### src/rtl/parking_gate_ctrl.sv
// parking_gate_ctrl
//   Owns the single car-park barrier shared by an entry and an exit lane.
//   It arbitrates the two lanes, runs the barrier open/wait/close sequence,
//   keeps the occupancy count and drives a one-digit 7-segment display.
//
// Ports
//   clk         system clock, rising edge
//   rst_n       synchronous reset, active low
//   entry_req   level, car waiting at the entry loop
//   exit_req    level, car waiting at the exit loop
//   car_passed  one-cycle pulse, car has cleared the barrier beam
//   gate_cmd    barrier motor command, 1 = raise/hold up
//   entry_gnt   entry lane owns the barrier
//   exit_gnt    exit lane owns the barrier
//   occupancy   registered count of parked cars
//   full        occupancy == CAPACITY
//   empty       occupancy == 0
//   seg         active-low segments {g,f,e,d,c,b,a} showing occupancy
//   AN          active-low digit enables, only digit 0 is used
//
// state     | meaning
// IDLE      | barrier down, arbitrating lane requests
// OPENING   | barrier rising for TRAVEL_CYCLES cycles
// WAIT_PASS | barrier up, waiting for car_passed or timeout
// CLOSING   | barrier lowering for TRAVEL_CYCLES cycles
module parking_gate_ctrl #(
  parameter int CAPACITY       = 8,
  parameter int CNT_W          = 4,
  parameter int TRAVEL_CYCLES  = 4,
  parameter int TIMEOUT_CYCLES = 16
) (
  input  logic             clk,
  input  logic             rst_n,
  input  logic             entry_req,
  input  logic             exit_req,
  input  logic             car_passed,
  output logic             gate_cmd,
  output logic             entry_gnt,
  output logic             exit_gnt,
  output logic [CNT_W-1:0] occupancy,
  output logic             full,
  output logic             empty,
  output logic [6:0]       seg,
  output logic [3:0]       AN
);

  localparam int TMR_MAX = (TIMEOUT_CYCLES > TRAVEL_CYCLES) ? TIMEOUT_CYCLES : TRAVEL_CYCLES;
  localparam int TMR_W   = $clog2(TMR_MAX + 1);

  typedef enum logic [1:0] {IDLE, OPENING, WAIT_PASS, CLOSING} state_t;

  state_t           state_q, state_d;
  logic [TMR_W-1:0] timer_q, timer_d;
  logic [CNT_W-1:0] occ_q, occ_d;
  logic             lane_exit_q, lane_exit_d;   // lane owning the current cycle
  logic             last_exit_q, last_exit_d;   // last_served: 0 = ENTRY, 1 = EXIT
  logic             gate_cmd_q, gate_cmd_d;
  logic             entry_gnt_q, entry_gnt_d;
  logic             exit_gnt_q, exit_gnt_d;
  logic             entry_elig, exit_elig;

  assign full  = (occ_q == CNT_W'(CAPACITY));
  assign empty = (occ_q == '0);
  assign entry_elig = entry_req & ~full;
  assign exit_elig  = exit_req & ~empty;

  always_comb begin
    state_d     = state_q;
    timer_d     = timer_q;
    occ_d       = occ_q;
    lane_exit_d = lane_exit_q;
    last_exit_d = last_exit_q;

    case (state_q)
      IDLE: begin
        if (entry_elig || exit_elig) begin
          // Under contention the lane not served last time wins.
          lane_exit_d = exit_elig & (~entry_elig | ~last_exit_q);
          last_exit_d = lane_exit_d;
          state_d     = OPENING;
          timer_d     = TMR_W'(TRAVEL_CYCLES - 1);
        end
      end
      OPENING: begin
        if (timer_q == '0) begin
          state_d = WAIT_PASS;
          timer_d = TMR_W'(TIMEOUT_CYCLES - 1);
        end else begin
          timer_d = timer_q - TMR_W'(1);
        end
      end
      WAIT_PASS: begin
        if (car_passed) begin
          if (lane_exit_q) begin
            if (occ_q != '0) occ_d = occ_q - CNT_W'(1);
          end else begin
            if (occ_q != CNT_W'(CAPACITY)) occ_d = occ_q + CNT_W'(1);
          end
          state_d = CLOSING;
          timer_d = TMR_W'(TRAVEL_CYCLES - 1);
        end else if (timer_q == '0) begin
          state_d = CLOSING;
          timer_d = TMR_W'(TRAVEL_CYCLES - 1);
        end else begin
          timer_d = timer_q - TMR_W'(1);
        end
      end
      CLOSING: begin
        if (timer_q == '0) begin
          state_d = IDLE;
        end else begin
          timer_d = timer_q - TMR_W'(1);
        end
      end
      default: begin
        state_d = IDLE;
        timer_d = '0;
      end
    endcase

    // Outputs are registered images of the next state.
    gate_cmd_d  = (state_d == OPENING) || (state_d == WAIT_PASS);
    entry_gnt_d = (state_d != IDLE) && !lane_exit_d;
    exit_gnt_d  = (state_d != IDLE) && lane_exit_d;
  end

  always_ff @(posedge clk) begin
    if (!rst_n) begin
      state_q     <= IDLE;
      timer_q     <= '0;
      occ_q       <= '0;
      lane_exit_q <= 1'b0;
      last_exit_q <= 1'b0;
      gate_cmd_q  <= 1'b0;
      entry_gnt_q <= 1'b0;
      exit_gnt_q  <= 1'b0;
    end else begin
      state_q     <= state_d;
      timer_q     <= timer_d;
      occ_q       <= occ_d;
      lane_exit_q <= lane_exit_d;
      last_exit_q <= last_exit_d;
      gate_cmd_q  <= gate_cmd_d;
      entry_gnt_q <= entry_gnt_d;
      exit_gnt_q  <= exit_gnt_d;
    end
  end

  always_comb begin
    seg = 7'b0111111;
    case (int'(occ_q))
      0: seg = 7'b1000000;
      1: seg = 7'b1111001;
      2: seg = 7'b0100100;
      3: seg = 7'b0110000;
      4: seg = 7'b0011001;
      5: seg = 7'b0010010;
      6: seg = 7'b0000010;
      7: seg = 7'b1111000;
      8: seg = 7'b0000000;
      9: seg = 7'b0010000;
      default: seg = 7'b0111111;
    endcase
  end

  assign gate_cmd  = gate_cmd_q;
  assign entry_gnt = entry_gnt_q;
  assign exit_gnt  = exit_gnt_q;
  assign occupancy = occ_q;
  assign AN        = 4'b1110;

endmodule

### config.mk
export PLATFORM = asap7
export DESIGN_NAME = parking_gate_ctrl
export DESIGN_NICKNAME = d
export VERILOG_FILES = /design/src/rtl/parking_gate_ctrl.sv
export SDC_FILE = /design/constraint.sdc
export NUM_CORES = 1
export LEC_CHECK = 0
export ABC_AREA = 0
export BUFFER_PORTS_ARGS = -buffer_cell BUFx2_ASAP7_75t_R
export CORE_AREA = 0.5 0.5 7 7.2
export CORNER = TC
export DETAILED_ROUTE_END_ITERATION = 8
export DIE_AREA = 0 0 7.5 7.7
export PLACE_DENSITY_LB_ADDON = 0.3
export RECOVER_POWER = 100
export SLEW_MARGIN = 20
export SYNTH_ARGS = -nofsm -noshare
export SYNTH_HDL_FRONTEND = slang
export SYNTH_SLANG_ARGS = --single-unit
### constraint.sdc
# times in ps, capacitances in fF
create_clock -name clk -period 673 [get_ports clk]
set_input_delay 134.6 -clock clk [delete_from_list [all_inputs] [get_ports clk]]
set_output_delay 134.6 -clock clk [all_outputs]
set_load 5 [all_outputs]
==> flow_summary.toml, run 1 <==
[timing]
tightest_slew_ps = 80.8
totalNegativeSetupSlack_ps = 0
setup_viol = 0
timing.final.ws_setup_ps = 296
worst_hold_slack_ps = 56.9
min_period_ps = 377
grt_setup_unrepaired = "false"
fin_worst_skew_ps = 4.25
drv_slew = 0
finalCritPeriodShare = 0.559
slew-limit-headroom = 0.748
fmax_mhz = 2660
hold_violations = 0

[run_status]
status = "complete, no violations"

[clock_network]
cts_sinks = 23
clk_latency_ps = 49
numCtsBuffers = 3
h-tree-depth = 1
clk_pin_slew_ps = 40
cts_hold_buf = 0
postCtsSetupBuffers = 0
root_buffer = "BUFx2"
clockBufferDepth = 2
cts_resized = 0
cts_tree = "built"

[power_and_ir_drop]
total_power_mw = 0.112
leakagePower_nw = 19.0
p_per_area_nw_per_um2 = 5470
peakVddDrop_mv = 0.805

[synthesis]
synth_seq_area_share = 0.369
synth_cell_types = 29
syn_inst = 150
syn_area_sq_um = 18.2
yosys_warnings = 1
syn_avg_cell_area_sq_um = 0.121
synth_seq_cells = 23

[detailed_routing]
dr_wl_m4_um = 12
antenna_left = 0
routed_wl_um = 275
wire_per_inst_um = 1.29
viasPerCell = 5.47
drc_errors = 0
vias = 1170
dr.pass1.iters = 3
m3WireLength_um = 139
routedLengthm2_um = 114
drt_iter0_markers = 28

[floorplan]
core_area_sq_um = 41.6
fp.dieW_um = 7.50
rows = 24
initial_core_util = 0.437
dieArea_sq_um = 57.8
io-pin-count = 25
die_h_um = 7.70

[placement]
pre_cts_ws_ps = 320
postPlaceCellArea_sq_um = 20.3
dp.cells = 210
gp_congestion = 0.496
place_hpwl_um = 218
port_buffers = 20

[layout]
final-instance-count-excl-fill = 214
drive_above_1_share = 0.337
n_antenna_cell = 0
nNetsFinal = 172
fillers = 242
fin_util = 0.491
area_growth_pct = 12.4
postLayoutCellArea_sq_um = 20.4

[global_routing]
grt_usage = 0.0653
grt_pass1_wl_um = 483
grt_pass1_vias = 1202
gr-total-overflow = 0
grt_max_degree = 19

[worst_setup_path]
start_kind = "flop"
cp.buffers_inverters = 1
crit_path_end_kind = "primary output"
cp-startpoint = "occupancy[1]"
rr_startpoint = "occupancy[1]"
required_ps = 538
cp.arrival_ps = 242
critPathKind = "flop to primary output"
cp_slowest_cell = "DFFHQNx1"
cp_max_fo = 6
max_stage_delay_ps = 81
cp_cell_sequence = "AND3x1, AND2x2, BUFx2"
path_delay_family = "simple AND/OR/NAND/NOR gates"

[worst_hold_path]
min-delay-start = "timer_q[4]"
hold_class = "flop to flop"

[flow_run]
maxCapViolCount = 0
[path summary, 6_finish.rpt]
kind / cells past startpoint / endpoint / slack (ps)
max: 3 / full / 296
max reg2reg: 7 / seg[3] / 348
min: 1 / timer_q[4] / 57
min reg2reg: 1 / timer_q[4] / 57
[synthesized netlist by cell type (all sizes together)]
library cell / number / area share
INV: 28 / 0.070
DFFHQN: 23 / 0.37
AND3: 14 / 0.074
OA21: 11 / 0.062
BUF: 10 / 0.048
AND2: 9 / 0.043
NAND2: 8 / 0.048
AO21: 7 / 0.034
NOR2: 7 / 0.034
OA211: 5 / 0.032
AOI21: 4 / 0.026
OR3: 4 / 0.019
XNOR2: 4 / 0.036
AO22: 2 / 0.014
AOI22: 2 / 0.016
OR2: 2 / 0.0096
OR4: 2 / 0.011
XOR2: 2 / 0.019
AND4: 1 / 0.0056
AND5: 1 / 0.0064
AOI211: 1 / 0.0096
NOR3: 1 / 0.0088
TIEHI: 1 / 0.0024
TIELO: 1 / 0.0024
[layer usage]
metal | up-vias | GRT usage | part of all wire
M5 | 0 | 0.0225 | 0.029
M3 | 39 | 0.136 | 0.51
M7 | - | 0 | 0
M1 | 502 | - | -
M6 | 0 | 0 | 0
M4 | 13 | 0.0173 | 0.044
M2 | 616 | 0.140 | 0.41
[kinds of logic after synthesis]
kind of cell,share of synthesized area
AOI/OAI and AO/OA,0.193
xor gates and xnor gates,0.0553
buffers and inverters,0.118
DFF,0.369
other,0.00481
and+or+nand+nor,0.260
[layout by cell type (no fill, tap or decap)]
master and instances:
AND5x1 1, NOR3x1 1, AOI21x1 4, OR2x2 2, OR4x1 2, NOR2x1 7, TIEHIx1 3, AND4x1 1
OA21x2 11, AOI211x1 1, OR3x1 4, INVx1 27, BUFx2 23, XNOR2x2 3, OA211x2 5, DFFHQNx1 23
TIELOx1 1, INVx4 1, XNOR2x1 1, XOR2x1 2, AND3x1 14, NAND2x2 1, BUFx10 1, AO22x1 2
AND2x2 9, NAND2x1 7, AO21x1 7, AOI22x1 2
[layout make-up]
type                            instances  area, sq um  area share
Sequential cell                        23         6.71       0.328
Tap cell                               48         1.40      0.0685
Clock buffer                            4        0.423      0.0207
Inverter                               28         1.27      0.0621
Timing Repair Buffer                   20         1.46      0.0713
Multi-Input combinational cell         87         9.01       0.441
Tie cell                                4        0.175     0.00856
[registers in the layout, indices dropped and copies added (netlist names)]
signal,count
entry_gnt,1
exit_gnt,1
gate_cmd,1
lane_exit_q,1
last_exit_q,1
occupancy,4
seg,7
state_q,2
timer_q,5
[report_power, final]
part	internal, mW	switching, mW	total, mW
sequential	0.0480	0.00404	0.0521
combinational	0.0173	0.0193	0.0366
clock	0.0108	0.0123	0.0231
total	0.0762	0.0356	0.112
Note: power is estimated with default switching activity, not from simulation.
==> inputs of run 2 (changes only) <==
Settings changed: ABC_AREA 0 to 1, CORE_AREA 0.5 0.5 7 7.2 to 0.5 0.5 7.7 7.9, DIE_AREA 0 0 7.5 7.7 to 0 0 8.2 8.4.
Clock period 673 ps to 350 ps, I/O delays scaled along.
==> run 2 against run 1 <==
Effect of this change: global-route usage is essentially flat; sequential cell count is the same; critical path depth up 5; cell area increased by 27%; wire length is 19% higher; non-clock buffer count up 9; clock skew grew 1.9 ps; total power increased to 4.2 times the previous value; clock-buffer cell count did not move; synthesized cell count up 22%; sequential share of layout area is 6.9 points lower; setup slack lost 260 ps.
==> flow_summary.toml, run 2 <==
[run_status]
status = "complete, no violations"

[power_and_ir_drop]
switching_power_mw = 0.219
power.internal_mw = 0.250
pwr-share-comb = 0.588
p_per_area_nw_per_um2 = 18100
sequentialPowerShare = 0.276
total_power_mw = 0.469
clkPwrFrac = 0.136
switching_share = 0.467
peakVddDrop_mv = 4.12
leakagePower_nw = 23.1

[layout]
final_cell_mix = "29 x INVx1, 28 x BUFx2, 23 x DFFHQNx1"
final_common_cell = "INVx1"
largest_reg_flops = 7
postLayoutCellArea_sq_um = 25.9
final-instance-count-excl-fill = 261
fin_util = 0.498
nNetsFinal = 213
drive_above_1_share = 0.275
area_growth_pct = 14.5
n_antenna_cell = 0

[synthesis]
yosys.area.top_type = "DFFHQNx1"
syn_area_sq_um = 22.6
yosysTopAreaCellShare = 0.297
synthAdderAreaFrac = 0
syn_inst = 183
yosys_warnings = 1
ys.flop_type = "DFFHQNx1"
synth_common_cells = "25 x INVx1, 23 x DFFHQNx1, 22 x NOR2x1"
synth_xor_area_frac = 0.0651
synth_area_leaders = "DFFHQNx1 30%, AOI21x1 9.3%, NOR2x1 8.5%, OAI21x1 8.3%, NAND2x1 8.1%"
synth_comb_area_leader = "simple AND/OR/NAND/NOR gates"
syn_avg_cell_area_sq_um = 0.124
yosysMostFrequentCell = "INVx1"
synth_cell_types = 30
synth_seq_cells = 23
synth-compound-area-share = 0.188
synth_seq_area_share = 0.297
async_flop_share = 0
yosys.area_share.simple = 0.337

[detailed_routing]
drt_iter0_markers = 24
antenna_left = 0
drc_errors = 0
vias = 1408
dr.pass1.iters = 4
viasPerCell = 5.39
routed_wl_um = 326
wire_per_inst_um = 1.25

[clock_network]
cts_sinks = 23
root_buffer = "BUFx2"
h-tree-depth = 1
cts_hold_buf = 0
clk_pin_slew_ps = 47
cts_resized = 0
postCtsSetupBuffers = 0
numCtsBuffers = 3
cts_tree = "built"
clk_latency_ps = 52
clockBufferDepth = 2

[timing]
min_period_ps = 317
fmax_mhz = 3160
timing.final.ws_setup_ps = 33.1
grt_setup_unrepaired = "false"
totalNegativeSetupSlack_ps = 0
worst_hold_slack_ps = 39.0
drv_slew = 0
finalCritPeriodShare = 0.906
hold_violations = 0
setup_viol = 0
tightest_slew_ps = 71.3
slew-limit-headroom = 0.777
fin_worst_skew_ps = 6.16

[floorplan]
initial_core_util = 0.435
die_h_um = 8.40
dieArea_sq_um = 68.9
core_area_sq_um = 52.0
io-pin-count = 25
fp.dieW_um = 8.20
rows = 27

[worst_setup_path]
path_delay_family = "simple AND/OR/NAND/NOR gates"
cp.buffers_inverters = 1
cp_cell_sequence = "NAND2x1, NOR3x1, NAND2x1, NOR2x1, XOR2x2, BUFx2, NAND3x1, AOI21x1"
cp-startpoint = "timer_q[1]"
cpMostUsedCell = "NAND2x1"
crit_cells = 8
cp.arrival_ps = 353
max_stage_delay_ps = 71
cp_slowest_cell = "DFFHQNx1"
rr_startpoint = "timer_q[1]"
reg2regPathDepth = 8
critPathKind = "flop to flop"
required_ps = 386
start_kind = "flop"
crit_path_end_kind = "flop"
cp_max_fo = 5

[global_routing]
grt_pass1_wl_um = 561
grt_max_degree = 15
grt_pass1_vias = 1342
grt_usage = 0.0650
gr-total-overflow = 0

[placement]
port_buffers = 20
place_hpwl_um = 262
postPlaceCellArea_sq_um = 25.5
dp.cells = 257
pre_cts_ws_ps = 42.7
gp_congestion = 0.501

[worst_hold_path]
hold-path-cell-count = 2
hold_class = "input port to flop"
min-delay-start = "rst_n"

[flow_run]
maxCapViolCount = 0
## run 2: layout make-up
type	count	area, sq um
Sequential cell	23	6.71
Inverter	31	1.39
Multi-Input combinational cell	116	13.2
Tie cell	4	0.175
Tap cell	54	1.57
Timing Repair Buffer	29	2.17
Fill cell	304	26.1
Clock buffer	4	0.656
## run 2: per-layer routing
layer | global-route usage | share of wire | wire length [um]
M7 | 0 | 0 | 0
M6 | 0 | 0 | 0
M5 | 0.0161 | 0.028 | 9
M4 | 0.0199 | 0.058 | 19
M3 | 0.131 | 0.50 | 162
M2 | 0.148 | 0.41 | 135
## run 2: cell families (layout without fill, tap and decap cells)
logic type                Yosys count  after routing
AOI/OAI and AO/OA                  37             37
xor gates and xnor gates            9              9
buffers and inverters              42             64
DFF                                23             23
other                               2              4
and+or+nand+nor                    70             70
## run 2: path summary, 6_finish.rpt
check	end	slack (ps)
worst max register to register	timer_q[4]	33
worst max-delay path	timer_q[4]	33
worst min register to register	last_exit_q	74
worst min-delay path	exit_gnt	39
## run 2: worst register-to-register path: cells and delay by family, from the launching register on
family / cells / stage delay [ps]
AND/OR/NAND/NOR: 5 / 132
flip-flops: 1 / 71
XOR/XNOR: 1 / 50
buffers and inverters: 1 / 35
AO/OA/AOI/OAI: 1 / 13
## run 2: power by group through the flow
stage               Sequential [mW]  Combinational (mW)  Clock (mW)
floorplan                     0.129               0.245           0
global placement              0.134               0.282           0
detailed placement            0.135               0.282           0
CTS                           0.130               0.283      0.0638
global route                  0.131               0.289      0.0664
finish                        0.130               0.276      0.0639
==> inputs of run 3 (changes only) <==
Settings changed: CELL_PAD_IN_SITES_DETAIL_PLACEMENT from default to 0, CELL_PAD_IN_SITES_GLOBAL_PLACEMENT from default to 2, CORE_AREA 0.5 0.5 7.7 7.9 to 0.5 0.5 7.3 10.1, DIE_AREA 0 0 8.2 8.4 to 0 0 7.8 10.6, PLACE_DENSITY from default to 0.88, PLACE_DENSITY_LB_ADDON 0.3 to default.
==> run 3 against run 2 <==
Effect of this change: total power is 7.3% lower; first-iteration DRC count is 54% lower; setup slack worse by 6.6 ps; utilization is 9.4 points lower; wire length is 1.2% higher; global-route usage is 1.0 points lower; cell area is 0.39% lower; sequential power hardly changed; sequential cell count stayed put; maximum frequency is 2.0% lower; sequential share of layout area is 0.10 points higher; hold slack better by 6.8 ps; largest power group unchanged.
==> flow_summary.toml, run 3 (same netlist as run 2, synthesis figures left out) <==
[layout]
drive_above_1_share = 0.270
final_common_cell = "INVx1"
n_antenna_cell = 0
fillers = 357
nNetsFinal = 210
final_cell_mix = "28 x INVx1, 27 x BUFx2, 23 x DFFHQNx1"
postLayoutCellArea_sq_um = 25.8
largest_reg_flops = 7
area_growth_pct = 14.1

[clock_network]
clk_latency_ps = 48
h-tree-depth = 1
clk_pin_slew_ps = 38
cts_hold_buf = 0
cts_tree = "built"
postCtsSetupBuffers = 0
numCtsBuffers = 3
root_buffer = "BUFx2"
clockBufferDepth = 2
cts_resized = 0
cts_sinks = 23

[worst_setup_path]
cp.arrival_ps = 358
critPathKind = "flop to flop"
start_kind = "flop"
crit_path_end_kind = "flop"
cp_max_fo = 8
reg2regPathDepth = 8
required_ps = 384

[timing]
slew-limit-headroom = 0.756
min_period_ps = 324
fmax_mhz = 3090
fin_worst_skew_ps = 3.83
drv_slew = 0
tightest_slew_ps = 78.0
totalNegativeSetupSlack_ps = 0
hold_violations = 0
grt_setup_unrepaired = "false"
finalCritPeriodShare = 0.924
setup_viol = 0

[run_status]
status = "complete, no violations"

[global_routing]
grt_pass1_vias = 1352
grt_max_degree = 13
grt_pass1_wl_um = 573
gr-total-overflow = 0
grt_usage = 0.0549

[floorplan]
initial_core_util = 0.355
core_area_sq_um = 63.8
die_h_um = 10.6
fp.dieW_um = 7.80
rows = 35
io-pin-count = 25
dieArea_sq_um = 82.7

[detailed_routing]
antenna_left = 0
dr_wl_m4_um = 17
routedLengthm2_um = 122
drc_errors = 0
viasPerCell = 4.86
vias = 1333
routed_wl_um = 330
drt_iter0_markers = 11
dr.pass1.iters = 2
m3WireLength_um = 183
wire_per_inst_um = 1.20

[worst_hold_path]
hold-path-cell-count = 2
hold_class = "input port to flop"

[power_and_ir_drop]
p_per_area_nw_per_um2 = 16900
leakagePower_nw = 22.1
total_power_mw = 0.435
peakVddDrop_mv = 2.82

[placement]
place_hpwl_um = 286
postPlaceCellArea_sq_um = 25.7
gp_congestion = 0.533
port_buffers = 20

[flow_run]
maxCapViolCount = 0
## run 3: changes by cell type in the layout (fill, tap and decap cells not counted)
cell / change
BUFx2: -1
BUFx24: -1
BUFx3: -1
INVx1: -1
INVx3: +1
## run 3: final timing paths
path	start	end	slack, ps
setup / recovery	occupancy[0]	seg[2]	26
hold / removal	rst_n	exit_gnt	46
setup reg to reg	occupancy[0]	seg[2]	26
hold reg to reg	last_exit_q	last_exit_q	74
## run 3: worst max-delay path, stage by stage, from the launching register on
cell	delay, ps
DFFHQNx1	89
NAND3x1	41
OAI21x1	50
NOR2x2	26
NOR2x2	32
INVx3	14
AOI21x1	17
INVx1	25
OAI21x1	12
## run 3: layout make-up
type | instances | area, sq um | share of cell area
Tie cell | 4 | 0.175 | 0.00678
Tap cell | 70 | 2.04 | 0.0791
Timing Repair Buffer | 26 | 1.94 | 0.0752
Clock buffer | 4 | 0.292 | 0.0113
Inverter | 31 | 1.41 | 0.0548
Multi-Input combinational cell | 116 | 13.2 | 0.513
Sequential cell | 23 | 6.71 | 0.260
## run 3: where the power goes
| group | internal, mW | total, mW | switching [mW] |
|---|---|---|---|
| Sequential | 0.117 | 0.132 | 0.0153 |
| Combinational | 0.0931 | 0.268 | 0.175 |
| Clock | 0.0117 | 0.0345 | 0.0227 |
| Total | 0.221 | 0.435 | 0.213 |
## run 3: through the flow
stage                     utilization  setup slack [ps]  hold WS [ps]  std cells
after detailed placement        0.403              29.7          73.9        270
final                           0.404              26.5          45.9        274
after floorplan                     -              44.8          70.2        185
after global placement          0.403              30.1          73.5        270
after CTS                       0.408              29.0          45.2        274
after global routing            0.404              10.2          45.6        274
## run 3: layer usage
metal  GRT usage  part of all wire
M2         0.112              0.37
M3         0.123              0.55
M4        0.0135             0.052
M5        0.0156             0.021
M6             0                 0
M7             0                 0
